$ cat src/rtl/relay_station_credit_if.sv
// Stream link between a sender, a credit-based relay station and a receiver.
// Handshake: sender pushes when if_write & if_write_ce & if_full_n; receiver pops when if_read & if_read_ce & if_empty_n.
interface relay_station_credit_if #(
  parameter int DATA_WIDTH = 32,
  parameter int CNT_WIDTH  = 3
);
  logic                  if_full_n;
  logic                  if_write_ce;
  logic                  if_write;
  logic [DATA_WIDTH-1:0] if_din;
  logic                  if_empty_n;
  logic                  if_read_ce;
  logic                  if_read;
  logic [DATA_WIDTH-1:0] if_dout;
  logic [CNT_WIDTH-1:0]  if_credit;
  logic [CNT_WIDTH-1:0]  if_count;

  // Drives the write and read requests; observes status and data.
  modport master (
    input  if_full_n, if_empty_n, if_dout, if_credit, if_count,
    output if_write_ce, if_write, if_din, if_read_ce, if_read
  );

  // The relay station itself.
  modport slave (
    output if_full_n, if_empty_n, if_dout, if_credit, if_count,
    input  if_write_ce, if_write, if_din, if_read_ce, if_read
  );
endinterface

$ cat src/rtl/relay_station_credit.sv
// Credit-based relay station: LEVEL forward stages into a FWFT FIFO, LEVEL credit-return
// stages back to a sender credit counter. CONNECT=0 builds a tied-off stub.
module relay_station_credit #(
  parameter int DATA_WIDTH = 32,
  parameter int DEPTH      = 6,
  parameter int LEVEL      = 2,
  parameter int CONNECT    = 1,
  parameter int CNT_WIDTH  = $clog2(DEPTH + 1)
) (
  input  logic                   clk,
  input  logic                   reset,
  relay_station_credit_if.slave  link
);

  localparam int PTR_W = (DEPTH > 1) ? $clog2(DEPTH) : 1;

  function automatic logic [PTR_W-1:0] ptr_inc(input logic [PTR_W-1:0] p);
    return (p == PTR_W'(DEPTH - 1)) ? '0 : p + 1'b1;
  endfunction

  generate
    if (CONNECT == 0) begin : g_stub
      assign link.if_full_n  = 1'b0;
      assign link.if_empty_n = 1'b0;
      assign link.if_dout    = '0;
      assign link.if_credit  = '0;
      assign link.if_count   = '0;
    end else begin : g_link
      logic                  push;
      logic                  pop;
      logic                  fifo_wr;
      logic [DATA_WIDTH-1:0] fifo_wdata;
      logic                  ret;
      logic [CNT_WIDTH-1:0]  credit;
      logic [CNT_WIDTH-1:0]  credit_next;
      logic                  full_n;
      logic [CNT_WIDTH-1:0]  count;
      logic                  empty_n;
      logic [PTR_W-1:0]      wr_ptr;
      logic [PTR_W-1:0]      rd_ptr;
      logic [DATA_WIDTH-1:0] mem [DEPTH];

      assign push    = link.if_write & link.if_write_ce & full_n;
      assign empty_n = (count != '0);
      assign pop     = link.if_read & link.if_read_ce & empty_n;

      if (LEVEL == 0) begin : g_direct
        assign fifo_wr    = push;
        assign fifo_wdata = link.if_din;
        assign ret        = pop;
      end else begin : g_pipe
        logic [LEVEL-1:0]      fwd_vld;
        logic [LEVEL-1:0]      ret_vld;
        logic [DATA_WIDTH-1:0] fwd_data [LEVEL];

        // Both pipes free-run; a reset drops every in-flight word and credit.
        always_ff @(posedge clk or posedge reset) begin
          if (reset) begin
            fwd_vld <= '0;
            ret_vld <= '0;
          end else begin
            fwd_vld[0] <= push;
            ret_vld[0] <= pop;
            for (int i = 1; i < LEVEL; i++) begin
              fwd_vld[i] <= fwd_vld[i-1];
              ret_vld[i] <= ret_vld[i-1];
            end
          end
        end

        always_ff @(posedge clk) begin
          fwd_data[0] <= link.if_din;
          for (int i = 1; i < LEVEL; i++) begin
            fwd_data[i] <= fwd_data[i-1];
          end
        end

        assign fifo_wr    = fwd_vld[LEVEL-1];
        assign fifo_wdata = fwd_data[LEVEL-1];
        assign ret        = ret_vld[LEVEL-1];
      end

      always_comb begin
        credit_next = credit - CNT_WIDTH'(push) + CNT_WIDTH'(ret);
      end

      // full_n is registered from the next credit value so it is a clean flop output.
      always_ff @(posedge clk or posedge reset) begin
        if (reset) begin
          credit <= CNT_WIDTH'(DEPTH);
          full_n <= 1'b1;
        end else begin
          credit <= credit_next;
          full_n <= (credit_next != '0);
        end
      end

      always_ff @(posedge clk or posedge reset) begin
        if (reset) begin
          wr_ptr <= '0;
          rd_ptr <= '0;
          count  <= '0;
        end else begin
          if (fifo_wr) begin
            wr_ptr <= ptr_inc(wr_ptr);
          end
          if (pop) begin
            rd_ptr <= ptr_inc(rd_ptr);
          end
          count <= count + CNT_WIDTH'(fifo_wr) - CNT_WIDTH'(pop);
        end
      end

      always_ff @(posedge clk) begin
        if (fifo_wr) begin
          mem[wr_ptr] <= fifo_wdata;
        end
      end

      assign link.if_full_n  = full_n;
      assign link.if_empty_n = empty_n;
      assign link.if_dout    = empty_n ? mem[rd_ptr] : '0;
      assign link.if_credit  = credit;
      assign link.if_count   = count;
    end
  endgenerate

endmodule

$ cat src/flat_wrapper.sv
// flat-port wrapper written by rule: the top's interface ports become plain ports
module relay_station_credit_flat 
#(
  parameter int DATA_WIDTH = 32,
  parameter int DEPTH      = 6,
  parameter int LEVEL      = 2,
  parameter int CONNECT    = 1,
  parameter int CNT_WIDTH  = $clog2(DEPTH + 1)
)
  (clk, reset, link_if_full_n, link_if_empty_n, link_if_dout, link_if_credit, link_if_count, link_if_write_ce, link_if_write, link_if_din, link_if_read_ce, link_if_read);
  relay_station_credit_if #(.DATA_WIDTH(DATA_WIDTH), .CNT_WIDTH(CNT_WIDTH)) link_i ();
  input  logic clk;
  input  logic reset;
  output wire logic [$bits(link_i.if_full_n)-1:0] link_if_full_n;
  output wire logic [$bits(link_i.if_empty_n)-1:0] link_if_empty_n;
  output wire logic [$bits(link_i.if_dout)-1:0] link_if_dout;
  output wire logic [$bits(link_i.if_credit)-1:0] link_if_credit;
  output wire logic [$bits(link_i.if_count)-1:0] link_if_count;
  input wire logic [$bits(link_i.if_write_ce)-1:0] link_if_write_ce;
  input wire logic [$bits(link_i.if_write)-1:0] link_if_write;
  input wire logic [$bits(link_i.if_din)-1:0] link_if_din;
  input wire logic [$bits(link_i.if_read_ce)-1:0] link_if_read_ce;
  input wire logic [$bits(link_i.if_read)-1:0] link_if_read;
  assign link_if_full_n = link_i.if_full_n;
  assign link_if_empty_n = link_i.if_empty_n;
  assign link_if_dout = link_i.if_dout;
  assign link_if_credit = link_i.if_credit;
  assign link_if_count = link_i.if_count;
  assign link_i.if_write_ce = link_if_write_ce;
  assign link_i.if_write = link_if_write;
  assign link_i.if_din = link_if_din;
  assign link_i.if_read_ce = link_if_read_ce;
  assign link_i.if_read = link_if_read;
  relay_station_credit #(.DATA_WIDTH(DATA_WIDTH), .DEPTH(DEPTH), .LEVEL(LEVEL), .CONNECT(CONNECT), .CNT_WIDTH(CNT_WIDTH)) u_core (.clk(clk), .reset(reset), .link(link_i));
endmodule
$ cat config.mk
export PLATFORM = ihp-sg13g2
export DESIGN_NAME = relay_station_credit_flat
export DESIGN_NICKNAME = d
export VERILOG_FILES = /design/src/rtl/relay_station_credit_if.sv /design/src/rtl/relay_station_credit.sv /design/src/flat_wrapper.sv
export SDC_FILE = /design/constraint.sdc
export NUM_CORES = 1
export LEC_CHECK = 0
export BUFFER_PORTS_ARGS = -buffer_cell sg13g2_buf_2
export CAP_MARGIN = 20
export CORE_UTILIZATION = 55
export CTS_CLUSTER_DIAMETER = 150
export DETAILED_ROUTE_END_ITERATION = 8
export GPL_ROUTABILITY_DRIVEN = 0
export PLACE_DENSITY = 0.87
export SLEW_MARGIN = 20
export SYNTH_ARGS = -nofsm -noshare
export SYNTH_HDL_FRONTEND = slang
export SYNTH_SLANG_ARGS = --single-unit
$ cat constraint.sdc
create_clock -name clk -period 1.6 [get_ports clk]
set_input_delay 0 -clock clk [delete_from_list [all_inputs] [get_ports clk]]
set_output_delay 0 -clock clk [all_outputs]
set_load 0.01 [all_outputs]
==> metrics.md, run 1 <==
| Metric | Value |
|---|---|
| Outcome | `complete, no violations` |
| CP delay by family, top | `buffers and inverters` |
| Metal3 routed WL | `14100 um` |
| Post-route setup TNS | `0 ns` |
| Routed wire length | `33800 um` |
| Most used cell, CP | `buf_2` |
| Via density | `5.48` |
| Antenna violations before repair | `0` |
| Critical path class | `reg2out` |
| Max transition margin | `86.7%` |
| Clk root buf | `buf_8` |
| Worst Path Buf+Inv | `3` |
| Syn. warnings | `1` |
| Clock Tree Buf Depth | `3` |
| Die W | `232 um` |
| Max Freq | `681 MHz` |
| Slowest stage cell, crit path | `dfrbpq_1` |
| CP arrival | `1.47 ns` |
| Largest stage delay, worst path | `0.27 ns` |
| Port Buf Inserts | `77` |
| Core area | `37800 um2` |
| Nets | `1284` |
| Final Cell Area | `26100 um2` |
| Top cell type's share of synthesized area | `62.8%` |
| Area fraction in compound gates after synthesis | `1.91%` |
| Reg clk slew, reported paths | `0.03 ns` |
| Clock latency at the later pin of the worst-skew pair | `0.31 ns` |
| Placed cell area | `23300 um2` |
| Main synth FF type | `dfrbpq_1` |
| Mean Syn Cell Area | `25.3 um2` |
| Worst setup margin | `0.133 ns` |
| Proportion of layout cells with a drive suffix above 1 | `14.6%` |
| Largest net degree at the start of global routing | `9` |
| Worst VDD drop | `0.0115 V` |
| Hold crit path type | `in2reg` |
| Reported max-cap violation count | `0` |
| Simple-Gate Fraction of Synth Area | `6.76%` |
| Multi-input logic area | `6720 um2` |
| Critical Path RT | `1.60 ns` |
| Post-synthesis cell type count | `35` |
| Clock skew | `0.00781 ns` |
| Worst-path cell chain | `nand2b_2, buf_2, buf_2, nor2_1, nor4_1, buf_2` |
| Fin cells | `1251` |
| Slew Viols, Final | `0` |
| Placed cells | `1160` |
| Routed Antenna Nets | `0` |
| GRT overflow | `0` |
| ANT cells | `0` |
| Drc violations | `0` |
| Drt pass-1 iters | `4` |
| First-pass GRT wire length | `52800 um` |
| Largest family of logic cells by synthesized area | `multiplexers` |
| WL/cell | `27.0 um` |
| Wire length on Metal2 | `19200 um` |
| HPWL Detailed | `24100 um` |
| Max-fanout violation count | `0` |
| WHS Path Cells | `4` |
| Via count | `6857` |
| Area grow syn2layout | `22.4%` |
| Starting density of the core | `56.3%` |
| Crit-path max FO | `8` |
| Worst Tran Pin Value | `0.332 ns` |
| Crit path time final | `1.47 ns` |
| Endpoint class of the critical path | `output port` |
| Setup crit start kind | `flop` |
| Worst path depth | `6` |
| CTS sink cnt | `273` |
| I/O pin total | `78` |
| Post-synthesis register bit count | `273` |
| R2R cell count | `4` |
| Cells after synthesis | `843` |
| Mapped Area | `21300 um2` |
| Die ar. | `53700 um2` |
| TAP cells | `0` |
| CTS tree | `built` |
| Worst hold slack | `0.0561 ns` |
| Placement Setup Slack | `0.312 ns` |
| Number of global-route vias before repair | `7531` |
| # setup viols final | `0` |
| Pwr dens | `985 nW/um2` |
| Area leader, netlist | `dfrbpq_1` |
| Seq. cell area | `13400 um2` |
| Total GRT Usage | `8.32%` |
| Fill cell count | `1580` |
| Xor-xnor portion of the synthesized cell area | `0.477%` |
| Post-synthesis sequential area ratio | `62.8%` |
| H-tree depth | `3` |
| Mux contribution to synthesized area | `22.1%` |
| Leak Pwr | `0.946 uW` |
| Final worst-path cycle share | `91.7%` |
| DR iter-0 viols | `247` |
| # rows | `51` |
| CTS buffer count | `44` |
| Synth top area cells | `dfrbpq_1 63%, mux2_1 22%, nor2_1 3.4%, buf_8 2.5%, nor4_1 1.6%` |
| Metal4 routed WL | `430 um` |
| Final Hold Fails | `0` |
| Unrepaired setup endpoints after global routing | `false` |
| Die Span Y | `232 um` |
cell usage after synthesis (5+ instances only):
master and n:
buf_1 37, buf_2 11, buf_4 10, buf_8 23, dfrbpq_1 273, inv_1 6, mux2_1 257, nand2b_1 5
nor2_1 100, nor2b_1 6, nor4_1 31, o21ai_1 34
cell type report:
class	instances	area share [%]
repair buffers	187	7.69
clock inverters	1	0.0209
clock buffers	50	7.95
tie cells	256	7.12
multi-input cells	477	25.8
flip-flops and latches	273	51.3
inverters	7	0.153
repair_timing:
item | 4_1_cts | 5_1_grt
gates resized for setup | 2 | 13
setup endpoints to repair | 2 | 26
setup buffers | 0 | 2
pin swaps | 0 | 1
hold buffers | 38 | 0
hold endpoints to repair | 38 | 0
path summary, 6_finish.rpt:
kind	from	endpoint	slack, ns
setup reg to reg	u_core.g_link.wr_ptr[0]$_DFFE_PP0P_	u_core.g_link.mem[0][26]$_DFFE_PP_	0.35
setup / recovery	u_core.g_link.rd_ptr[0]$_DFFE_PP0P_	link_if_dout[3]	0.13
max in group asynchronous	reset	u_core.link.if_count[2]$_DFF_PP0_	0.94
min in group asynchronous	reset	u_core.g_link.rd_ptr[1]$_DFFE_PP0P_	0.38
hold / removal	link_if_write	u_core.link.if_credit[0]$_DFF_PP0_	0.06
hold reg to reg	u_core.g_link.g_pipe.fwd_data[0][5]$_DFF_P_	u_core.g_link.g_pipe.fwd_data[0][37]$_DFF_P_	0.19
layout by cell type (no fill, tap or decap), types with 5 or more instances in the layout:
master	synthesis	routed
buf_16	4	41
o21ai_1	34	34
tiehi	1	256
mux2_1	257	257
buf_1	37	38
inv_1	6	7
nor2_1	100	100
nor4_2	0	5
nor4_1	31	26
buf_2	11	102
dfrbpq_1	273	271
nor2b_1	6	6
buf_8	23	15
dlygate4sd3_1	0	38
registers in the layout, indices dropped and copies added, names as in the netlist:
signal	count
u_core.g_link.mem	192
u_core.g_link.g_pipe.fwd_data	64
u_core.g_link.rd_ptr	3
u_core.g_link.wr_ptr	3
u_core.link.if_count	3
u_core.link.if_credit	3
u_core.g_link.g_pipe.fwd_vld	2
u_core.g_link.g_pipe.ret_vld	2
u_core.link.if_full_n	1
layer usage:
metal   global-route usage (%)  share of wire (%)  vias to the layer above
Metal1                       -                  -                     3675
Metal2                    21.5                 57                     3093
Metal3                    12.7                 42                       87
Metal4                       0                1.3                        2
Metal5                       0              0.030                        -
worst register-to-register path, stage by stage (launching register included):
cell,delay [ns]
dfrbpq_1,0.19
nand2b_2,0.14
nand2b_1,0.31
buf_1,0.30
mux2_1,0.20
logic make-up (layout without fill, tap and decap cells):
group / count (synthesis) / after routing
xor+xnor: 7 / 7
mux: 259 / 259
flops: 273 / 273
simple gates: 168 / 168
buf+inv: 92 / 245
other cells: 1 / 256
compound gates: 43 / 43
power breakdown:
| group | switching, uW | total, uW | internal, uW |
|---|---|---|---|
| Sequential | 931 | 13500 | 12600 |
| Clock | 1990 | 6110 | 4120 |
| Combinational | 2730 | 6080 | 3350 |
stage by stage:
stage / power (uW) / util, %
6_report: 25700 / 68.9
5_1_grt: 26700 / 68.9
4_1_cts: 25700 / 68.7
3_5_place_dp: 19400 / 61.5
3_3_place_gp: 19200 / 61.5
2_1_floorplan: 17700 / -
No activity file was read; power rests on OpenSTA's default activity.
==> run 2: changes to the inputs <==
==> constraint.sdc (replaced) <==
create_clock -name clk -period 1.6 [get_ports clk]
set_input_delay 0 -clock clk [delete_from_list [all_inputs] [get_ports clk]]
set_output_delay 0 -clock clk [all_outputs]
set_load 0.02 [all_outputs]
==> run 2 against run 1 <==
Critical path depth up 1. Setup slack worse by 0.0089 ns. Total power up 1.3%. Cell count about the same. Clock-buffer cell count unchanged. Critical path type unchanged. Largest cell class unchanged. Largest power group unchanged.
==> metrics.md, run 2 (synthesis results as in run 1) <==
| Metric | Value |
|---|---|
| Top Registers | `u_core.g_link.mem x192, u_core.g_link.g_pipe.fwd_data x64 (unchanged)` |
| CTS buffer count | `44 (unchanged)` |
| Most frequent cells in the layout | `271 x dfrbpq_1, 257 x mux2_1, 256 x tiehi (unchanged)` |
| Fill cell count | `1573 (was 1580)` |
| Largest net degree at the start of global routing | `9 (unchanged)` |
| Total GRT Usage | `8.27% (was 8.32%)` |
| Clock Tree Buf Depth | `3 (unchanged)` |
| Max-fanout violation count | `0 (unchanged)` |
| Clock latency at the later pin of the worst-skew pair | `0.30 ns (was 0.31 ns)` |
| Final Hold Fails | `0 (unchanged)` |
| Slowest stage cell, crit path | `dfrbpq_1 (unchanged)` |
| Leak Pwr | `0.950 uW (was 0.946 uW)` |
| Crit-path max FO | `7 (was 8)` |
| Crit path time final | `1.48 ns (was 1.47 ns)` |
| H-tree depth | `3 (unchanged)` |
| # setup viols final | `0 (unchanged)` |
| Max transition margin | `85.7% (was 86.7%)` |
| Worst Tran Pin Value | `0.358 ns (was 0.332 ns)` |
| Total Power | `26000 uW (was 25700 uW)` |
| First-pass GRT wire length | `52400 um (was 52800 um)` |
| Outcome | `complete, no violations (unchanged)` |
| Hold path startpoint | `link_if_write (unchanged)` |
| Starting density of the core | `56.3% (unchanged)` |
| Drc violations | `0 (unchanged)` |
| Critical Path RT | `1.60 ns (about the same)` |
| WHS Path Cells | `5 (was 4)` |
| Number of flip-flops under the largest register name | `192 (unchanged)` |
| Setup crit start kind | `flop (unchanged)` |
| Proportion of layout cells with a drive suffix above 1 | `14.2% (was 14.6%)` |
| Hold Path End | `u_core.link.if_credit[1]$_DFF_PP1_ (was u_core.link.if_credit[0]$_DFF_PP0_)` |
| Slew Viols, Final | `0 (unchanged)` |
| Drt pass-1 iters | `4 (unchanged)` |
| Endpoint class of the critical path | `output port (unchanged)` |
| Die Span Y | `232 um (unchanged)` |
| Largest stage delay, worst path | `0.23 ns (was 0.27 ns)` |
| ANT cells | `0 (unchanged)` |
| Critical path class | `reg2out (unchanged)` |
| Most common cell after layout, fill and taps aside | `dfrbpq_1 (unchanged)` |
| Util after Layout | `68.8% (was 68.9%)` |
| Reported max-cap violation count | `0 (unchanged)` |
| Nets | `1283 (was 1284)` |
| Clock skew | `0.00793 ns (was 0.00781 ns)` |
| Number of global-route vias before repair | `7466 (was 7531)` |
| Post-route setup TNS | `0 ns (unchanged)` |
| Routed Antenna Nets | `0 (unchanged)` |
| Via count | `6812 (was 6857)` |
| Worst-path cell chain | `buf_2, nand2b_2, buf_4, buf_2, o21ai_1, nor4_1, buf_2 (was nand2b_2, buf_2, buf_2, nor2_1, nor4_1, buf_2)` |
| Pwr dens | `999 nW/um2 (was 985 nW/um2)` |
| Routed wire length | `33800 um (about the same)` |
| Flop2flop setup slack | `0.36 ns (was 0.35 ns)` |
| Most flop-heavy register | `u_core.g_link.mem (unchanged)` |
| Hold crit path type | `in2reg (unchanged)` |
| Antenna violations before repair | `0 (unchanged)` |
| CTS sink cnt | `273 (unchanged)` |
| Via density | `5.45 (was 5.48)` |
| CTS tree | `built (unchanged)` |
| WL/cell | `27.0 um (about the same)` |
| Die ar. | `53700 um2 (unchanged)` |
| Die W | `232 um (unchanged)` |
| CP arrival | `1.48 ns (was 1.47 ns)` |
| Final worst-path cycle share | `92.3% (was 91.7%)` |
| GRT overflow | `0 (unchanged)` |
| Reg-to-reg critical path startpoint | `u_core.g_link.wr_ptr[0]$_DFFE_PP0P_ (unchanged)` |
| Port Buf Inserts | `77 (unchanged)` |
| HPWL Detailed | `23500 um (was 24100 um)` |
| # rows | `51 (unchanged)` |
| Worst VDD drop | `0.0212 V (was 0.0115 V)` |
| Multi-input logic area | `6740 um2 (was 6720 um2)` |
| TAP cells | `0 (unchanged)` |
| Max Freq | `677 MHz (was 681 MHz)` |
| Most used cell, CP | `buf_2 (unchanged)` |
| Critical R2R Capture | `u_core.g_link.mem[0][11]$_DFFE_PP_ (was u_core.g_link.mem[0][26]$_DFFE_PP_)` |
| Area grow syn2layout | `22.2% (was 22.4%)` |
| Clk root buf | `buf_8 (unchanged)` |
| Core area | `37800 um2 (unchanged)` |
| R2R cell count | `4 (unchanged)` |
| Seq. cell area | `13400 um2 (unchanged)` |
| Setup bufs post-CTS | `0 (unchanged)` |
| I/O pin total | `78 (unchanged)` |
| Reg clk slew, reported paths | `0.03 ns (about the same)` |
| DR iter-0 viols | `283 (was 247)` |
## run 2: cell types whose count changed in the layout (fill, tap and decap cells not counted), sizes merged
cell and delta:
buf -1
## run 2: timing repair
| action | 4_1_cts | 5_1_grt |
|---|---|---|
| endpoints found under the setup margin | 15 | 28 |
| resized for setup | 5 | 17 |
| hold buffers | 38 | 0 |
| endpoints found under the hold margin | 38 | 0 |
## run 2: worst max-delay path, delay by kind of cell, from the launching register on
kind,cells,cell delay [ns]
AO/OA/AOI/OAI,1,0.09
AND/OR/NAND/NOR,2,0.30
buffers and inverters,4,0.57
flip-flops,1,0.23
## run 2: worst max path at each step
stage	from	end	slack, ns	depth (start not counted)
after global placement	u_core.g_link.rd_ptr[2]$_DFFE_PP0P_	link_if_dout[10]	0.35	7
final	u_core.g_link.rd_ptr[2]$_DFFE_PP0P_	link_if_dout[18]	0.12	7
after global routing	u_core.g_link.rd_ptr[2]$_DFFE_PP0P_	link_if_dout[1]	-0.002	7
after detailed placement	u_core.g_link.rd_ptr[2]$_DFFE_PP0P_	link_if_dout[5]	0.25	7
after floorplan	u_core.link.if_count[1]$_DFF_PP0_	link_if_dout[21]	0.63	6
after CTS	u_core.link.if_count[1]$_DFF_PP0_	link_if_dout[11]	0.004	7
## run 2: report_power, final
| part | total [uW] | switching [uW] | internal [uW] |
|---|---|---|---|
| logic | 6380 | 3040 | 3350 |
| clock network | 6130 | 2000 | 4120 |
| registers | 13500 | 938 | 12600 |
| total | 26000 | 5980 | 20000 |
## run 2: layout make-up
| class | instances | area share, % |
|---|---|---|
| flip-flops and latches | 273 | 51.4 |
| multi-input cells | 477 | 25.9 |
| clock buffers | 50 | 7.96 |
| repair buffers | 186 | 7.46 |
| tie cells | 256 | 7.14 |
| inverters | 7 | 0.153 |
| clock inverters | 1 | 0.0209 |
## run 2: layer usage
layer   track usage, %  up-vias  wire length [um]
Metal1               -     3680                 -
Metal2            21.4     3070             19400
Metal4          0.0567        2               255
Metal3            12.6       60             14100
Metal5               0        -                 0
## run 2: through the flow
stage | setup WS, ns | hold WS, ns | instance area (um2) | cells
after global routing | -0.00226 | 0.0466 | 26000 | 1250
after detailed placement | 0.252 | 0.0911 | 23200 | 1161
final | 0.124 | 0.0573 | 26000 | 1250
after CTS | 0.00436 | 0.0311 | 25900 | 1250
after global placement | 0.346 | 0.0907 | 23200 | 1161
after floorplan | 0.633 | 0.0322 | 23200 | 1098
==> run 3: changes to the inputs <==
Settings changed: CORE_UTILIZATION 55 to 45, PLACE_DENSITY 0.87 to 0.75.
==> run 3 against run 2 <==
Sequential power about the same. Design area up 0.33%. Combinational power up 1%. Critical path type unchanged. Largest cell class unchanged.
==> metrics.md, run 3 (synthesis results as in run 1) <==
| Metric | Value |
|---|---|
| Worst setup margin | `0.141 ns (was 0.124 ns)` |
| Leak Pwr | `1.48 uW (was 0.950 uW)` |
| Worst-path cell chain | `buf_2, or2_2, buf_8, nor2_1, nor4_1, buf_2 (was buf_2, nand2b_2, buf_4, buf_2, o21ai_1, nor4_1, buf_2)` |
| Drt pass-1 iters | `4 (unchanged)` |
| Worst VDD drop | `0.00834 V (was 0.0212 V)` |
| Max-fanout violation count | `0 (unchanged)` |
| Clock Power Share | `23.6% (about the same)` |
| Psw | `5990 uW (was 5980 uW)` |
| CP arrival | `1.46 ns (was 1.48 ns)` |
| Flop pwr share | `51.7% (was 51.9%)` |
| Switch share | `23.0% (about the same)` |
| Placement Setup Slack | `0.287 ns (was 0.252 ns)` |
| Number of global-route vias before repair | `7548 (was 7466)` |
| Starting density of the core | `45.6% (was 56.3%)` |
| Worst Tran Pin Value | `0.410 ns (was 0.358 ns)` |
| Top Registers | `u_core.g_link.mem x192, u_core.g_link.g_pipe.fwd_data x64 (unchanged)` |
| Via density | `5.40 (was 5.45)` |
| Routed Antenna Nets | `0 (unchanged)` |
| First-pass GRT wire length | `53000 um (was 52400 um)` |
| Pwr dens | `997 nW/um2 (was 999 nW/um2)` |
| Routed wire length | `34400 um (was 33800 um)` |
| Endpoint class of the critical path | `output port (unchanged)` |
| Clock Tree Buf Depth | `3 (unchanged)` |
| Post-route setup TNS | `0 ns (unchanged)` |
| Max Freq | `685 MHz (was 677 MHz)` |
| Final worst-path cycle share | `91.2% (was 92.3%)` |
| Die ar. | `63800 um2 (was 53700 um2)` |
| CTS tree | `built (unchanged)` |
| Die Span Y | `253 um (was 232 um)` |
| Setup crit start kind | `flop (unchanged)` |
| Total GRT Usage | `7.08% (was 8.27%)` |
| Most flop-heavy register | `u_core.g_link.mem (unchanged)` |
| CTS sink cnt | `273 (unchanged)` |
| WHS Path Cells | `4 (was 5)` |
| ANT cells | `0 (unchanged)` |
| Area grow syn2layout | `22.6% (was 22.2%)` |
| Fin cells | `1257 (was 1250)` |
| Proportion of layout cells with a drive suffix above 1 | `14.8% (was 14.2%)` |
| TAP cells | `0 (unchanged)` |
| Clock skew | `0.0102 ns (was 0.00793 ns)` |
| Most common cell after layout, fill and taps aside | `dfrbpq_1 (unchanged)` |
| R2R cell count | `4 (unchanged)` |
| Reg clk slew, reported paths | `0.03 ns (about the same)` |
| Max transition margin | `83.6% (was 85.7%)` |
| Largest net degree at the start of global routing | `9 (unchanged)` |
| H-tree depth | `3 (unchanged)` |
| HPWL Detailed | `24600 um (was 23500 um)` |
| Core area | `46700 um2 (was 37800 um2)` |
| Unrepaired setup endpoints after global routing | `false` |
| I/O pin total | `78 (unchanged)` |
| Drc violations | `0 (unchanged)` |
| Most used cell, CP | `buf_2 (unchanged)` |
| Critical path class | `reg2out (unchanged)` |
| Combinational Power Share | `24.7% (was 24.5%)` |
| Outcome | `complete, no violations (unchanged)` |
| Antenna violations before repair | `0 (unchanged)` |
| Clock latency at the later pin of the worst-skew pair | `0.31 ns (was 0.30 ns)` |
| Crit-path max FO | `8 (was 7)` |
| Placed cells | `1163 (was 1161)` |
| # setup viols final | `0 (unchanged)` |
| P_int | `20100 uW (was 20000 uW)` |
| Number of flip-flops under the largest register name | `192 (unchanged)` |
| Util after Layout | `55.9% (was 68.8%)` |
| Nets | `1290 (was 1283)` |
| WL/cell | `27.3 um (was 27.0 um)` |
| # rows | `57 (was 51)` |
| Crit path time final | `1.46 ns (was 1.48 ns)` |
| CTS buffer count | `44 (unchanged)` |
| Largest stage delay, worst path | `0.33 ns (was 0.23 ns)` |
| GRT overflow | `0 (unchanged)` |
| Slew Viols, Final | `0 (unchanged)` |
| Via count | `6786 (was 6812)` |
| Most frequent cells in the layout | `272 x dfrbpq_1, 257 x mux2_1, 256 x tiehi (was 271 x dfrbpq_1, 257 x mux2_1, 256 x tiehi)` |
| Clk root buf | `buf_8 (unchanged)` |
| Reported max-cap violation count | `0 (unchanged)` |
| Die W | `253 um (was 232 um)` |
| Slowest stage cell, crit path | `nor4_1 (was dfrbpq_1)` |
| Port Buf Inserts | `77 (unchanged)` |
| DR iter-0 viols | `260 (was 283)` |
| Final Hold Fails | `0 (unchanged)` |
| Hold crit path type | `in2reg (unchanged)` |
| Critical Path RT | `1.60 ns (about the same)` |
run 3: area by class of cell:
| class | instances | area [um2] |
|---|---|---|
| repair buffers | 193 | 2040 |
| clock inverters | 1 | 5.44 |
| multi-input cells | 477 | 6730 |
| tie cells | 256 | 1860 |
| flip-flops and latches | 273 | 13400 |
| clock buffers | 50 | 2070 |
| inverters | 7 | 43.5 |
| fillers | 2345 | 20600 |
run 3: repair_timing:
item	CTS	global route
hold buffers	38	0
endpoints found under the hold margin	36	0
setup endpoints to repair	4	31
gates resized for setup	4	21
setup buffers	0	5
run 3: worst paths after layout:
check,startpoint,end,slack [ns]
setup / recovery,u_core.g_link.rd_ptr[2]$_DFFE_PP0P_,link_if_dout[12],0.14
hold / removal,link_if_write,u_core.link.if_credit[0]$_DFF_PP0_,0.05
setup reg to reg,u_core.g_link.wr_ptr[0]$_DFFE_PP0P_,u_core.g_link.mem[0][18]$_DFFE_PP_,0.31
hold reg to reg,u_core.g_link.g_pipe.fwd_data[0][20]$_DFF_P_,u_core.g_link.g_pipe.fwd_data[0][52]$_DFF_P_,0.19
max in group asynchronous,reset,u_core.g_link.wr_ptr[2]$_DFFE_PP0P_,1.00
min in group asynchronous,reset,u_core.g_link.g_pipe.fwd_vld[0]$_DFF_PP0_,0.30
run 3: stage by stage:
stage / hold WS [ns] / cell area (um2) / total power (uW)
final: 0.0479 / 26100 / 26100
after detailed placement: 0.0910 / 23300 / 19800
after global placement: 0.0909 / 23300 / 19600
after global routing: 0.0323 / 26100 / 27200
after floorplan: 0.0322 / 23200 / 18000
after CTS: 0.0129 / 26000 / 26100
run 3: worst max-delay path, delay by kind of cell, from the launching register on:
family,cells,cell delay [ns]
buffers and inverters,3,0.43
flip-flops,1,0.23
AND/OR/NAND/NOR,3,0.49
run 3: per-layer routing:
layer	part of all wire [%]	GRT usage, %	up-vias	wire [um]
Metal1	-	-	3689	-
Metal2	55	17.3	3052	18900
Metal3	44	11.6	45	15200
Metal4	0.77	0.0405	0	266
Metal5	0	0	-	0
run 3: power by group through the flow:
stage / sequential [uW] / combinational [uW] / clock, uW
after floorplan: 13200 / 4850 / 0
after global placement: 13500 / 6180 / 0
after detailed placement: 13500 / 6240 / 0
after CTS: 13500 / 6390 / 6210
after global routing: 13700 / 7040 / 6460
final: 13500 / 6450 / 6140
